$ cat config.mk
export PLATFORM = asap7
export DESIGN_NAME = dwt_row_extender
export DESIGN_NICKNAME = d
export VERILOG_FILES = /design/src/rtl/dwt_pkg.sv /design/src/rtl/dwt_pair_out_reg.sv /design/src/rtl/dwt_row_extender.sv
export SDC_FILE = /design/constraint.sdc
export NUM_CORES = 1
export LEC_CHECK = 0
export ABC_AREA = 1
export BUFFER_PORTS_ARGS = -buffer_cell BUFx2_ASAP7_75t_R
export CAP_MARGIN = 20
export CORE_ASPECT_RATIO = 0.7
export CORE_UTILIZATION = 35
export CORNER = TC
export DETAILED_ROUTE_END_ITERATION = 16
export GPL_TIMING_DRIVEN = 0
export MAX_ROUTING_LAYER = M5
export PLACE_DENSITY = 0.57
export SYNTH_ARGS = -nofsm -noshare
export SYNTH_HDL_FRONTEND = slang
export SYNTH_HIERARCHICAL = 1
export SYNTH_MINIMUM_KEEP_SIZE = 0
export SYNTH_SLANG_ARGS = --single-unit
$ cat constraint.sdc
# times in ps, capacitances in fF
create_clock -name clk -period 1285 [get_ports clk]
set_clock_uncertainty 10 [all_clocks]
set_input_delay 64.25 -clock clk [delete_from_list [all_inputs] [get_ports clk]]
set_output_delay 64.25 -clock clk [all_outputs]
set_load 1 [all_outputs]
$ cat src/rtl/dwt_pkg.sv
// Shared types and constants for the DWT row-extension front end.
package dwt_pkg;

  typedef enum logic [1:0] {
    FILL,
    HEAD,
    STREAM,
    TAIL
  } ext_state_t;

  localparam int unsigned ExtPairs  = 2;
  localparam int unsigned HistDepth = 5;

endpackage

$ cat src/rtl/dwt_pair_out_reg.sv
// Valid/ready register slice holding one output pair with its sof/eol flags.
module dwt_pair_out_reg #(
  parameter int unsigned Width = 24
) (
  input  logic             clk,
  input  logic             rst,
  input  logic             i_load,
  input  logic             i_sof,
  input  logic             i_eol,
  input  logic [Width-1:0] i_even,
  input  logic [Width-1:0] i_odd,
  input  logic             i_ready,
  output logic             o_valid,
  output logic             o_sof,
  output logic             o_eol,
  output logic [Width-1:0] o_even,
  output logic [Width-1:0] o_odd,
  output logic             o_free_c
);

  logic             r_valid;
  logic             r_sof;
  logic             r_eol;
  logic [Width-1:0] r_even;
  logic [Width-1:0] r_odd;

  // Slot can take new contents when empty or being drained this cycle.
  assign o_free_c = !r_valid || i_ready;

  always_ff @(posedge clk) begin
    if (rst) begin
      r_valid <= 1'b0;
      r_sof   <= 1'b0;
      r_eol   <= 1'b0;
    end else if (o_free_c) begin
      r_valid <= i_load;
      r_sof   <= i_load && i_sof;
      r_eol   <= i_load && i_eol;
    end
  end

  always_ff @(posedge clk) begin
    if (o_free_c && i_load) begin
      r_even <= i_even;
      r_odd  <= i_odd;
    end
  end

  assign o_valid = r_valid;
  assign o_sof   = r_sof;
  assign o_eol   = r_eol;
  assign o_even  = r_even;
  assign o_odd   = r_odd;

endmodule

$ cat src/rtl/dwt_row_extender.sv
// Splits raster lines into (even, odd) pairs and adds two mirrored pairs on each side of the line.
module dwt_row_extender
  import dwt_pkg::*;
#(
  parameter int unsigned Width           = 24,
  parameter int unsigned MaximumSideSize = 512
) (
  input  logic             clk,
  input  logic             rst,
  input  logic             s_valid_i,
  output logic             s_ready_o,
  input  logic             s_sof_i,
  input  logic             s_eol_i,
  input  logic [Width-1:0] s_data_i,
  output logic             m_valid_o,
  input  logic             m_ready_i,
  output logic             m_sof_o,
  output logic             m_eol_o,
  output logic [Width-1:0] m_data_even_o,
  output logic [Width-1:0] m_data_odd_o,
  output logic             err_o
);

  localparam int unsigned CntW  = $clog2(MaximumSideSize + 1);
  localparam int unsigned PidxW = 2;

  ext_state_t       r_state;
  ext_state_t       w_state_nxt;
  logic [CntW-1:0]  r_cnt;
  logic [CntW-1:0]  w_cnt_nxt;
  logic [PidxW-1:0] r_pidx;
  logic [PidxW-1:0] w_pidx_nxt;
  logic             r_line_sof;
  logic             w_line_sof_nxt;
  logic             r_err;
  logic             w_err;

  logic [Width-1:0] r_head [HistDepth];
  logic [Width-1:0] r_hist [HistDepth];
  logic [Width-1:0] r_pend;

  logic             w_ready;
  logic             w_accept;
  logic             w_free;
  logic             w_last;
  logic             w_head_we;
  logic [2:0]       w_head_idx;
  logic             w_pend_we;
  logic             w_load;
  logic             w_ld_sof;
  logic             w_ld_eol;
  logic [Width-1:0] w_ld_even;
  logic [Width-1:0] w_ld_odd;

  assign s_ready_o  = w_ready && !rst;
  assign w_accept   = s_valid_i && s_ready_o;
  assign w_last     = (r_cnt == CntW'(MaximumSideSize - 1));
  // A sample carrying sof always restarts the line as x0.
  assign w_head_idx = s_sof_i ? 3'd0 : r_cnt[2:0];

  always_ff @(posedge clk) begin
    if (rst) begin
      r_state    <= FILL;
      r_cnt      <= '0;
      r_pidx     <= '0;
      r_line_sof <= 1'b0;
      r_err      <= 1'b0;
    end else begin
      r_state    <= w_state_nxt;
      r_cnt      <= w_cnt_nxt;
      r_pidx     <= w_pidx_nxt;
      r_line_sof <= w_line_sof_nxt;
      r_err      <= w_err;
    end
  end

  // Head capture, pending even sample and history of the last accepted samples.
  always_ff @(posedge clk) begin
    if (w_head_we) begin
      r_head[w_head_idx] <= s_data_i;
    end
    if (w_pend_we) begin
      r_pend <= s_data_i;
    end
    if (w_accept) begin
      r_hist[0] <= s_data_i;
      for (int i = 1; i < HistDepth; i++) begin
        r_hist[i] <= r_hist[i-1];
      end
    end
  end

  always_comb begin
    w_state_nxt    = r_state;
    w_cnt_nxt      = r_cnt;
    w_pidx_nxt     = r_pidx;
    w_line_sof_nxt = r_line_sof;
    w_err          = 1'b0;
    w_ready        = 1'b0;
    w_head_we      = 1'b0;
    w_pend_we      = 1'b0;
    w_load         = 1'b0;
    w_ld_sof       = 1'b0;
    w_ld_eol       = 1'b0;
    w_ld_even      = r_pend;
    w_ld_odd       = s_data_i;

    unique case (r_state)
      FILL: begin
        // x4 goes straight into the output slot, so it waits for the slot to be free.
        w_ready = (r_cnt == CntW'(HistDepth - 1)) ? w_free : 1'b1;
        if (w_accept) begin
          w_head_we = 1'b1;
          w_pend_we = 1'b1;
          if (s_sof_i) begin
            w_line_sof_nxt = 1'b1;
            w_err          = (r_cnt != '0) || s_eol_i;
            w_cnt_nxt      = s_eol_i ? CntW'(0) : CntW'(1);
          end else if (s_eol_i) begin
            w_err     = 1'b1;
            w_cnt_nxt = '0;
          end else begin
            if (r_cnt == '0) begin
              w_line_sof_nxt = 1'b0;
            end
            if (r_cnt == CntW'(HistDepth - 1)) begin
              w_load      = 1'b1;
              w_ld_sof    = r_line_sof;
              w_ld_even   = s_data_i;
              w_ld_odd    = r_head[3];
              w_pidx_nxt  = '0;
              w_state_nxt = HEAD;
            end
            w_cnt_nxt = r_cnt + CntW'(1);
          end
        end
      end

      HEAD: begin
        if (w_free) begin
          w_load = 1'b1;
          unique case (r_pidx)
            2'd0: begin
              w_ld_even = r_head[2];
              w_ld_odd  = r_head[1];
            end
            2'd1: begin
              w_ld_even = r_head[0];
              w_ld_odd  = r_head[1];
            end
            default: begin
              w_ld_even = r_head[2];
              w_ld_odd  = r_head[3];
            end
          endcase
          if (r_pidx == 2'd2) begin
            w_pidx_nxt  = '0;
            w_state_nxt = STREAM;
          end else begin
            w_pidx_nxt = r_pidx + PidxW'(1);
          end
        end
      end

      STREAM: begin
        w_ready = r_cnt[0] ? w_free : 1'b1;
        if (w_accept) begin
          if (s_sof_i) begin
            w_head_we      = 1'b1;
            w_pend_we      = 1'b1;
            w_line_sof_nxt = 1'b1;
            w_err          = 1'b1;
            w_cnt_nxt      = s_eol_i ? CntW'(0) : CntW'(1);
            w_state_nxt    = FILL;
          end else if (!r_cnt[0]) begin
            if (s_eol_i) begin
              w_err       = 1'b1;
              w_cnt_nxt   = '0;
              w_state_nxt = FILL;
            end else begin
              w_pend_we = 1'b1;
              w_cnt_nxt = r_cnt + CntW'(1);
            end
          end else begin
            w_load    = 1'b1;
            w_cnt_nxt = r_cnt + CntW'(1);
            // Running into the maximum line length closes the line as if eol were seen.
            if (s_eol_i || w_last) begin
              w_err       = !s_eol_i;
              w_pidx_nxt  = '0;
              w_state_nxt = TAIL;
            end
          end
        end
      end

      TAIL: begin
        if (w_free) begin
          w_load = 1'b1;
          if (r_pidx == PidxW'(ExtPairs - 1)) begin
            w_ld_even   = r_hist[3];
            w_ld_odd    = r_hist[4];
            w_ld_eol    = 1'b1;
            w_pidx_nxt  = '0;
            w_cnt_nxt   = '0;
            w_state_nxt = FILL;
          end else begin
            w_ld_even  = r_hist[1];
            w_ld_odd   = r_hist[2];
            w_pidx_nxt = r_pidx + PidxW'(1);
          end
        end
      end

      default: begin
        w_state_nxt = FILL;
      end
    endcase
  end

  dwt_pair_out_reg #(
    .Width(Width)
  ) u_out_reg (
    .clk     (clk),
    .rst     (rst),
    .i_load  (w_load),
    .i_sof   (w_ld_sof),
    .i_eol   (w_ld_eol),
    .i_even  (w_ld_even),
    .i_odd   (w_ld_odd),
    .i_ready (m_ready_i),
    .o_valid (m_valid_o),
    .o_sof   (m_sof_o),
    .o_eol   (m_eol_o),
    .o_even  (m_data_even_o),
    .o_odd   (m_data_odd_o),
    .o_free_c(w_free)
  );

  assign err_o = r_err;

endmodule

==> out/results.txt, run 1 <==
total wire length - 7140 µm
hpwl dp - 5700 µm
CTS tree - built
proportion of layout cells with a drive suffix above 1 - 16.9%
Layout Nets - 2057
critical path class - register to register
Slew HR - 59.2%
Slew Limit Fails - 0
I/O pin total - 83
syn avg cell area - 0.122 µm²
Max Clock Freq - 1660 MHz
Synth Register Bits - 307
Starting Density - 35.5%
GR Util M3 - 18.8%
setup TNS - 0 ps
Detailed Routing Iterations Pass 1 - 4
TritonCTS Buffers - 18
leakage - 0.227 µW
post-synth cell types - 34
htree depth - 1
FP Rows - 79
GRT Max-Usage Layer - M2
Worst-path clk slew - 19 ps
buffer depth of the longest clock path - 3
Die Height - 23.6 µm
Core ar. - 658 µm²
clk root buf - BUFx8
IO Port Bufs - 78
fin cells - 2236
CP max stage delay - 68 ps
cells after synthesis - 1917
Post-synth ARST share - 0%
register area share after synthesis - 38.3%
Overall Power - 834 µW
Syn Std Cell Area - 233 µm²
Layout area overhead - 8.79%
worst r2r src - u_out_reg/o_valid$_SDFFE_PP0P_
syn nets - 1947
Die W - 32.9 µm
routed vias/inst - 7.97
critical-path cell list - NOR2x2 -> BUFx12f -> INVx1 -> BUFx2 -> INVx1 -> OA21x2 -> AOI21x1 -> NAND2x2 -> BUFx3 -> OAI21x1 -> OAI21x1 -> BUFx6f -> BUFx4f -> OAI21x1
RSZ-0062 raised after global routing - false
CTS-repair resized insts - 0
family with the most delay on the worst path - buffers and inverters
largest area contributor in the netlist - DFFHQNx1
reg2reg setup slack - 682 ps
Inserted Diodes - 0
Pwr Density - 3280 nW/µm²
CP max-delay cell - DFFHQNx1
min Tclk post-route - 603 ps
initial drt markers - 341
terminus of the critical flop-to-flop path - u_out_reg/o_even[1]$_DFFE_PP_
largest net degree at the start of global routing - 25
status - complete, no violations
CP bufs+invs - 7
period utilization - 47.0%
Placed Area - 245 µm²
max-cap viol count - 0
Synth top area share - 38.3%
Max FO, Critical Path - 10
first-pass GRT wire length - 9960 µm
CP endpoint - u_out_reg/o_even[1]$_DFFE_PP_
Final GP Congestion - 0.757
Worst Tran Pin Value - 131 ps
Critical Path End Type - register
Critical Path RT - 1353 ps
cells on worst reg2reg path - 14
Antenna Violating Nets Remaining - 0
Cells after DPL - 2193
Clk Latency, worst-skew pair - 94 ps
grt M4 use - 5.79%
hold crit path type - primary input to register
vias in the first global route - 15500
Clock Sinks - 307
fin util - 38.6%
Hold Violations, Final - 0
setup violators final - 0
CP startpoint - u_out_reg/o_valid$_SDFFE_PP0P_
Commonest cells post-synth - AO21x1 (321), DFFHQNx1 (307), INVx1 (244)
most used cell, CP - OAI21x1
Worst EP arrival - 671 ps
Synth area leaders - DFFHQNx1 (38%), AO21x1 (12%), NOR2x1 (8.8%)
CP Launch Type - register
Congestion Overflow GR - 0
total setup buffers inserted after CTS - 0
Global Route M2 Usage - 27.0%
drt drc - 0
die area - 776 µm²
most common cell in the synthesized netlist - AO21x1
Yosys warnings - 34
Via Count - 17800
drt wl/cell - 3.19 µm
worst ir drop on vdd - 1.21 mV
GRT Util Overall - 14.0%
finished layout cell area - 254 µm²
Main synth FF type - DFFHQNx1
Crit path depth - 14
layer usage:
| metal | vias to the layer above | wire [µm] |
|---|---|---|
| M4 | 166 | 1050 |
| M2 | 9865 | 2970 |
| M1 | 6560 | - |
| M3 | 1220 | 2980 |
| M7 | - | 0 |
| M5 | 0 | 145 |
| M6 | 0 | 0 |
cell families after synthesis:
| group | share of synthesized area (%) |
|---|---|
| AO/OA/AOI/OAI | 29.6 |
| XOR/XNOR | 0.0687 |
| buffers and inverters | 10.4 |
| flip-flops | 38.3 |
| AND/OR/NAND/NOR | 21.6 |
report_power, final:
group / total (µW) / leakage (µW) / internal (µW) / switching (µW)
clock network: 234 / 0.0123 / 127 / 106
logic: 181 / 0.145 / 83.3 / 97.6
registers: 419 / 0.0697 / 377 / 41.9
metrics by stage:
stage	hold slack, ps	worst slack [ps]
floorplan	42.0	809
global placement	42.7	673
detailed placement	43.1	672
CTS	0.133	681
global route	0.836	659
finish	4.46	682
placed cells by master (no fill, tap or decap), drive strengths merged, types with 2 or more instances in the layout:
cell type,n
AO21,321
DFFHQN,307
BUF,272
INV,250
NOR2,241
NAND2,207
OAI21,169
AO32,48
AOI22,48
OR5,44
AOI21,36
OA21,35
AND2,18
AND3,13
NAND3,11
NOR3,4
OR3,3
OR4,2
AOI211,2
worst min-delay path by stage:
stage | startpoint | endpoint | slack [ps] | cells past startpoint
4_1_cts | s_data_i[8] | r_head[2][8]$_DFFE_PP_ | 0.1 | 2
3_5_place_dp | r_hist[0][22]$_DFFE_PP_ | r_hist[0][46]$_DFFE_PP_ | 43 | 1
6_report | s_data_i[16] | r_head[3][16]$_DFFE_PP_ | 4 | 2
5_1_grt | s_data_i[8] | r_head[3][8]$_DFFE_PP_ | 0.8 | 2
2_1_floorplan | r_hist[0][12]$_DFFE_PP_ | r_hist[0][36]$_DFFE_PP_ | 42 | 1
3_3_place_gp | r_hist[0][22]$_DFFE_PP_ | r_hist[0][46]$_DFFE_PP_ | 43 | 1
final cells by class:
cell class                 count  area, µm²
fill                        3347        404
multi-input combinational   1208        120
sequential                   307       89.5
buffer                       153       13.2
inverter                     249       11.0
clock buffer                  29       7.70
timing repair buffer          90       6.56
tap                          198       5.77
clock inverter                 2      0.481
state kept, by name (all words and copies together), names as in the netlist:
register,cells
r_cnt,10
u_out_reg/o_eol,1
err_o,1
r_line_sof,1
u_out_reg/o_even,24
r_pend,24
r_hist,120
r_pidx,2
u_out_reg/o_sof,1
r_state,2
u_out_reg/o_valid,1
u_out_reg/o_odd,24
r_head,96
repair_timing:
item,4_1_cts,5_1_grt
hold buffers,11,1
hold endpoints to repair,22,1
endpoints found under the setup margin,0,0
Note: power is estimated with default switching activity, not from simulation.
==> inputs of run 2 (changes only) <==
PLACE_DENSITY = 0.58   (was 0.57)
clock period = 510 ps   (was 1285 ps; I/O delays follow)
==> out/results.txt, run 2 (same netlist as run 1, synthesis figures left out) <==
RSZ-0062 raised after global routing - false
Worst Tran Pin Value - 124 ps
top layer in use - M5
Antenna Violating Nets Remaining - 0
hold depth - 4
commonest non-fill, non-tap cell in the layout - AO21x1
Biggest register - r_hist
Detailed Routing Iterations Pass 1 - 5
Final GP Congestion - 0.738
Critical Path RT - 576 ps
commonest cells after routing, fill and taps aside - AO21x1 (321), DFFHQNx1 (307), BUFx2 (279)
Largest regs - r_hist x120, r_head x96
max-cap viol count - 0
Via Count - 18600
Worst EP arrival - 547 ps
Slew HR - 61.3%
routed vias/inst - 8.03
Layout Nets - 2136
clk root buf - BUFx8
Pwr Density - 7940 nW/µm²
Slew Limit Fails - 0
Clk Latency, worst-skew pair - 93 ps
critical path class - register to register
die area - 776 µm²
Clock Sinks - 307
min Tclk post-route - 481 ps
reg2reg setup slack - 29 ps
drt wl/cell - 3.25 µm
terminus of the critical flop-to-flop path - u_out_reg/o_odd[21]$_DFFE_PP_
hold_sp - s_data_i[11]
M2 WL - 3080 µm
wire length on M4 - 1140 µm
CP bufs+invs - 7
Worst-path clk slew - 18 ps
pre-CTS setup slack - -82.1 ps
status - complete, no violations
Inserted Diodes - 0
GRT Util Overall - 14.7%
first-pass GRT wire length - 10400 µm
I/O pin total - 83
Layout area overhead - 10.6%
total wire length - 7510 µm
period utilization - 94.4%
drt drc - 0
TritonCTS Buffers - 17
Critical Path End Type - register
largest net degree at the start of global routing - 26
hold crit path type - primary input to register
FP Rows - 79
CP max stage delay - 68 ps
max reg flops - 120
cells on worst reg2reg path - 14
setup TNS - 0 ps
Core ar. - 658 µm²
initial drt markers - 504
worst r2r src - u_out_reg/o_valid$_SDFFE_PP0P_
CP Launch Type - register
proportion of layout cells with a drive suffix above 1 - 19.9%
most used cell, CP - OAI21x1
leakage - 0.231 µW
Worst Hold End - r_head[3][11]$_DFFE_PP_
CTS tree - built
worst ir drop on vdd - 2.71 mV
Hold Violations, Final - 0
CTS-repair resized insts - 0
hpwl dp - 5640 µm
Filler cells - 3312
CP max-delay cell - DFFHQNx1
PnR worst setup slack - 28.5 ps
htree depth - 1
buffer depth of the longest clock path - 3
Die W - 32.9 µm
family with the most delay on the worst path - buffers and inverters
Die Height - 23.6 µm
Max Clock Freq - 2080 MHz
Max FO, Critical Path - 10
fin util - 39.3%
M3 wire len - 3140 µm
Congestion Overflow GR - 0
IO Port Bufs - 78
setup violators final - 0
critical-path cell list - NOR2x2 -> BUFx12f -> INVx1 -> BUFx2 -> INVx1 -> OA21x2 -> AOI21x1 -> NAND2x2 -> BUFx3 -> OAI21x1 -> OAI21x1 -> BUFx6f -> BUFx4f -> OAI21x1
Starting Density - 35.5%
vias in the first global route - 15600
-- run 2: cell count changes in the layout (fill, tap and decap cells not counted), moves of 2 or more --
cell	delta
INVx3	+2
BUFx3	+3
BUFx16f	-2
BUFx2	+75
BUFx24	-2
-- run 2: power by group --
part / total, µW / internal (µW) / switching, µW / leakage [µW]
logic: 473 / 219 / 254 / 0.151
registers: 1060 / 950 / 105 / 0.0697
clock network: 521 / 256 / 265 / 0.00996
total: 2050 / 1430 / 624 / 0.231
-- run 2: final cells by class --
type	count	area (µm²)	area share, %
inverter	249	11.0	4.27
clock inverter	4	0.408	0.158
clock buffer	24	6.15	2.38
tap	198	5.77	2.24
timing repair buffer	171	12.5	4.84
multi-input combinational	1208	120	46.4
buffer	152	13.1	5.09
sequential	307	89.5	34.7
-- run 2: worst reg2reg max path: stages, from the launching register on --
cell and delay (ps):
DFFHQNx1 68, NOR2x2 22, BUFx12f 25, INVx1 9, BUFx2 31, INVx1 23, OA21x2 29, AOI21x1 21
NAND2x2 29, BUFx3 41, OAI21x1 36, OAI21x1 38, BUFx6f 35, BUFx4f 33, OAI21x1 16
-- run 2: through the flow --
stage	total power [µW]	hold slack (ps)	cell area (µm²)	std cells
global route	2100	0.790	258	2313
finish	2050	4.26	258	2313
global placement	1530	42.8	245	2193
detailed placement	1530	43.0	245	2193
floorplan	1420	23.7	233	1917
CTS	2050	0.222	258	2314
-- run 2: what timing repair did --
action                     4_1_cts  5_1_grt
hold buffers                    90        0
pin swaps                        3        0
hold endpoints to repair       122        0
setup endpoints to repair       72        1
setup buffers                    3        0
-- run 2: worst max path at each step --
stage,start,end,depth (start not counted)
floorplan,u_out_reg/o_valid$_SDFFE_PP0P_,u_out_reg/o_even[0]$_DFFE_PP_,14
global placement,u_out_reg/o_valid$_SDFFE_PP0P_,u_out_reg/o_even[17]$_DFFE_PP_,14
detailed placement,u_out_reg/o_valid$_SDFFE_PP0P_,u_out_reg/o_even[14]$_DFFE_PP_,14
CTS,u_out_reg/o_valid$_SDFFE_PP0P_,u_out_reg/o_sof$_SDFFE_PP0P_,16
global route,u_out_reg/o_valid$_SDFFE_PP0P_,u_out_reg/o_even[0]$_DFFE_PP_,14
finish,u_out_reg/o_valid$_SDFFE_PP0P_,u_out_reg/o_odd[21]$_DFFE_PP_,14
-- run 2: layer usage --
metal	GRT usage, %	vias up
M5	1.22	0
M3	19.8	1388
M7	-	-
M6	-	0
M4	5.70	162
M2	28.9	10300
M1	-	6716
==> inputs of run 3 (changes only) <==
ABC_AREA = default   (was 1)
CTS_CLUSTER_SIZE = 25   (was default)
PLACE_DENSITY = 0.59   (was 0.58)
==> out/results.txt, run 3 <==
status - complete, no violations
die area - 702 µm²
Synth Register Bits - 307
Main synth FF type - DFFHQNx1
drt wl/cell - 2.82 µm
TritonCTS Buffers - 17
PnR worst setup slack - 24.2 ps
Commonest cells post-synth - DFFHQNx1 (307), NAND2x1 (221), AO21x1 (169)
Critical Path RT - 579 ps
Clk Latency, worst-skew pair - 90 ps
Synth area leaders - DFFHQNx1 (43%), NAND2x1 (9.2%), AO21x1 (7.1%)
cells on worst reg2reg path - 12
Core ar. - 592 µm²
Crit path depth - 12
Max Clock Freq - 2060 MHz
syn avg cell area - 0.130 µm²
critical-path cell list - BUFx6f -> OR2x2 -> BUFx2 -> BUFx2 -> AO21x1 -> AO222x2 -> BUFx3 -> AOI21x1 -> INVx1 -> BUFx2 -> OA211x2 -> AO21x2
Inserted Diodes - 0
CTS tree - built
Layout Nets - 1825
I/O pin total - 83
Die Height - 22.5 µm
Critical Path End Type - register
Largest regs - r_hist x120, r_head x96
worst ir drop on vdd - 2.89 mV
period utilization - 95.3%
Starting Density - 35.4%
largest area contributor in the netlist - DFFHQNx1
register area share after synthesis - 42.7%
Cells after DPL - 1887
CP max-delay cell - DFFHQNx1
Slew HR - 75.9%
Worst Tran Pin Value - 77.3 ps
Worst-path clk slew - 22 ps
FP Rows - 75
GRT Util Overall - 12.3%
fin cells - 1989
Yosys warnings - 34
first-pass GRT wire length - 8170 µm
min Tclk post-route - 486 ps
hpwl dp - 4210 µm
setup TNS - 0 ps
post-synth cell types - 37
leakage - 0.212 µW
vias in the first global route - 13900
IO Port Bufs - 81
total wire length - 5600 µm
CP bufs+invs - 6
syn nets - 1648
CP Launch Type - register
htree depth - 1
Layout area overhead - 11.2%
terminus of the critical flop-to-flop path - u_out_reg/o_even[9]$_DFFE_PP_
Pwr Density - 8520 nW/µm²
commonest non-fill, non-tap cell in the layout - DFFHQNx1
reg2reg setup slack - 24 ps
worst hold slack - 1.58 ps
Filler cells - 2923
max reg flops - 120
Max FO, Critical Path - 10
CP startpoint - u_out_reg/o_valid$_SDFFE_PP0P_
largest net degree at the start of global routing - 25
max-cap viol count - 0
setup violators final - 0
fin util - 39.4%
Antenna Violating Nets Remaining - 0
hold crit path type - primary input to register
clk root buf - BUFx8
pre-CTS setup slack - 35.2 ps
proportion of layout cells with a drive suffix above 1 - 37.5%
most common cell in the synthesized netlist - DFFHQNx1
Synth top area share - 42.7%
commonest cells after routing, fill and taps aside - DFFHQNx1 (307), BUFx2 (249), NAND2x1 (221)
Detailed Routing Iterations Pass 1 - 6
RSZ-0062 raised after global routing - false
Via Count - 15600
Syn Std Cell Area - 210 µm²
drt drc - 0
Hold Violations, Final - 0
Biggest register - r_hist
Post-synth ARST share - 0%
buffer depth of the longest clock path - 3
Clock Sinks - 307
Congestion Overflow GR - 0
CP endpoint - u_out_reg/o_even[9]$_DFFE_PP_
initial drt markers - 371
critical path class - register to register
CP max stage delay - 53 ps
Die W - 31.2 µm
Slew Limit Fails - 0
cells after synthesis - 1618
family with the most delay on the worst path - buffers and inverters
Final GP Congestion - 0.652
Worst EP arrival - 554 ps
most used cell, CP - BUFx2
routed vias/inst - 7.83
worst r2r src - u_out_reg/o_valid$_SDFFE_PP0P_
run 3: cell count changes after synthesis, moves of 42 or more:
cell	delta
OA211x2	+108
OA21x2	+70
INVx1	-99
AO32x1	-46
AND2x2	+66
AOI22x1	-48
AO21x1	-152
NOR2x1	-128
OAI21x1	-165
OR5x1	-43
AOI21x1	+42
run 3: area by class of cell:
cell class              instances  area, µm²  share of cell area [%]
plain buffers                 134       11.0                    4.72
multi-input cells            1029        103                    44.0
clock buffers                  24       6.01                    2.58
clock inverters                 1      0.379                   0.163
well taps                     188       5.48                    2.35
inverters                     148       6.52                    2.80
repair buffers                158       11.5                    4.94
flip-flops and latches        307       89.5                    38.4
run 3: worst min-delay path by stage:
stage | startpoint | to | slack (ps) | depth (start not counted)
3_3_place_gp | rst | u_out_reg/o_valid$_SDFFE_PP0P_ | 42 | 2
2_1_floorplan | rst | u_out_reg/o_valid$_SDFFE_PP0P_ | 10 | 1
5_1_grt | s_data_i[0] | r_head[2][0]$_DFFE_PP_ | 2 | 4
3_5_place_dp | rst | u_out_reg/o_valid$_SDFFE_PP0P_ | 42 | 2
6_report | s_data_i[6] | r_head[0][6]$_DFFE_PP_ | 2 | 4
4_1_cts | s_data_i[3] | r_hist[0][3]$_DFFE_PP_ | 0.04 | 4
run 3: timing repair:
| action | CTS | global route |
|---|---|---|
| setup buffers | 0 | 0 |
| hold endpoints to repair | 168 | 13 |
| gates resized for setup | 0 | 0 |
| hold buffers | 72 | 5 |
run 3: worst min-delay path, stage by stage:
cell and delay (ps):
BUFx2 16, BUFx2 22, BUFx2 27, AO21x1 24
run 3: logic make-up after synthesis:
| family | Yosys count | synth area share, % |
|---|---|---|
| AOI/OAI and AO/OA | 567 | 29.4 |
| and+or+nand+nor | 462 | 19.5 |
| DFF | 307 | 42.7 |
| buffers and inverters | 282 | 8.36 |
run 3: metrics by stage:
stage | cell area [µm²] | power, µW
floorplan | 210 | 1410
global placement | 221 | 1490
detailed placement | 221 | 1500
CTS | 233 | 1990
global route | 233 | 2040
finish | 233 | 1980
run 3: power by group:
part           leakage, µW  total (µW)  internal (µW)  switching [µW]
sequential          0.0696        1070            960             114
combinational        0.133         414            226             188
clock              0.00950         496            248             248
run 3: routing by layer:
| metal | global-route usage [%] | vias up | routed length (µm) |
|---|---|---|---|
| M7 | - | - | 0 |
| M6 | - | 0 | 0 |
| M5 | 1.03 | 0 | 93 |
| M4 | 1.82 | 118 | 490 |
| M3 | 16.8 | 942 | 2370 |
| M2 | 26.5 | 8685 | 2640 |
| M1 | - | 5826 | - |
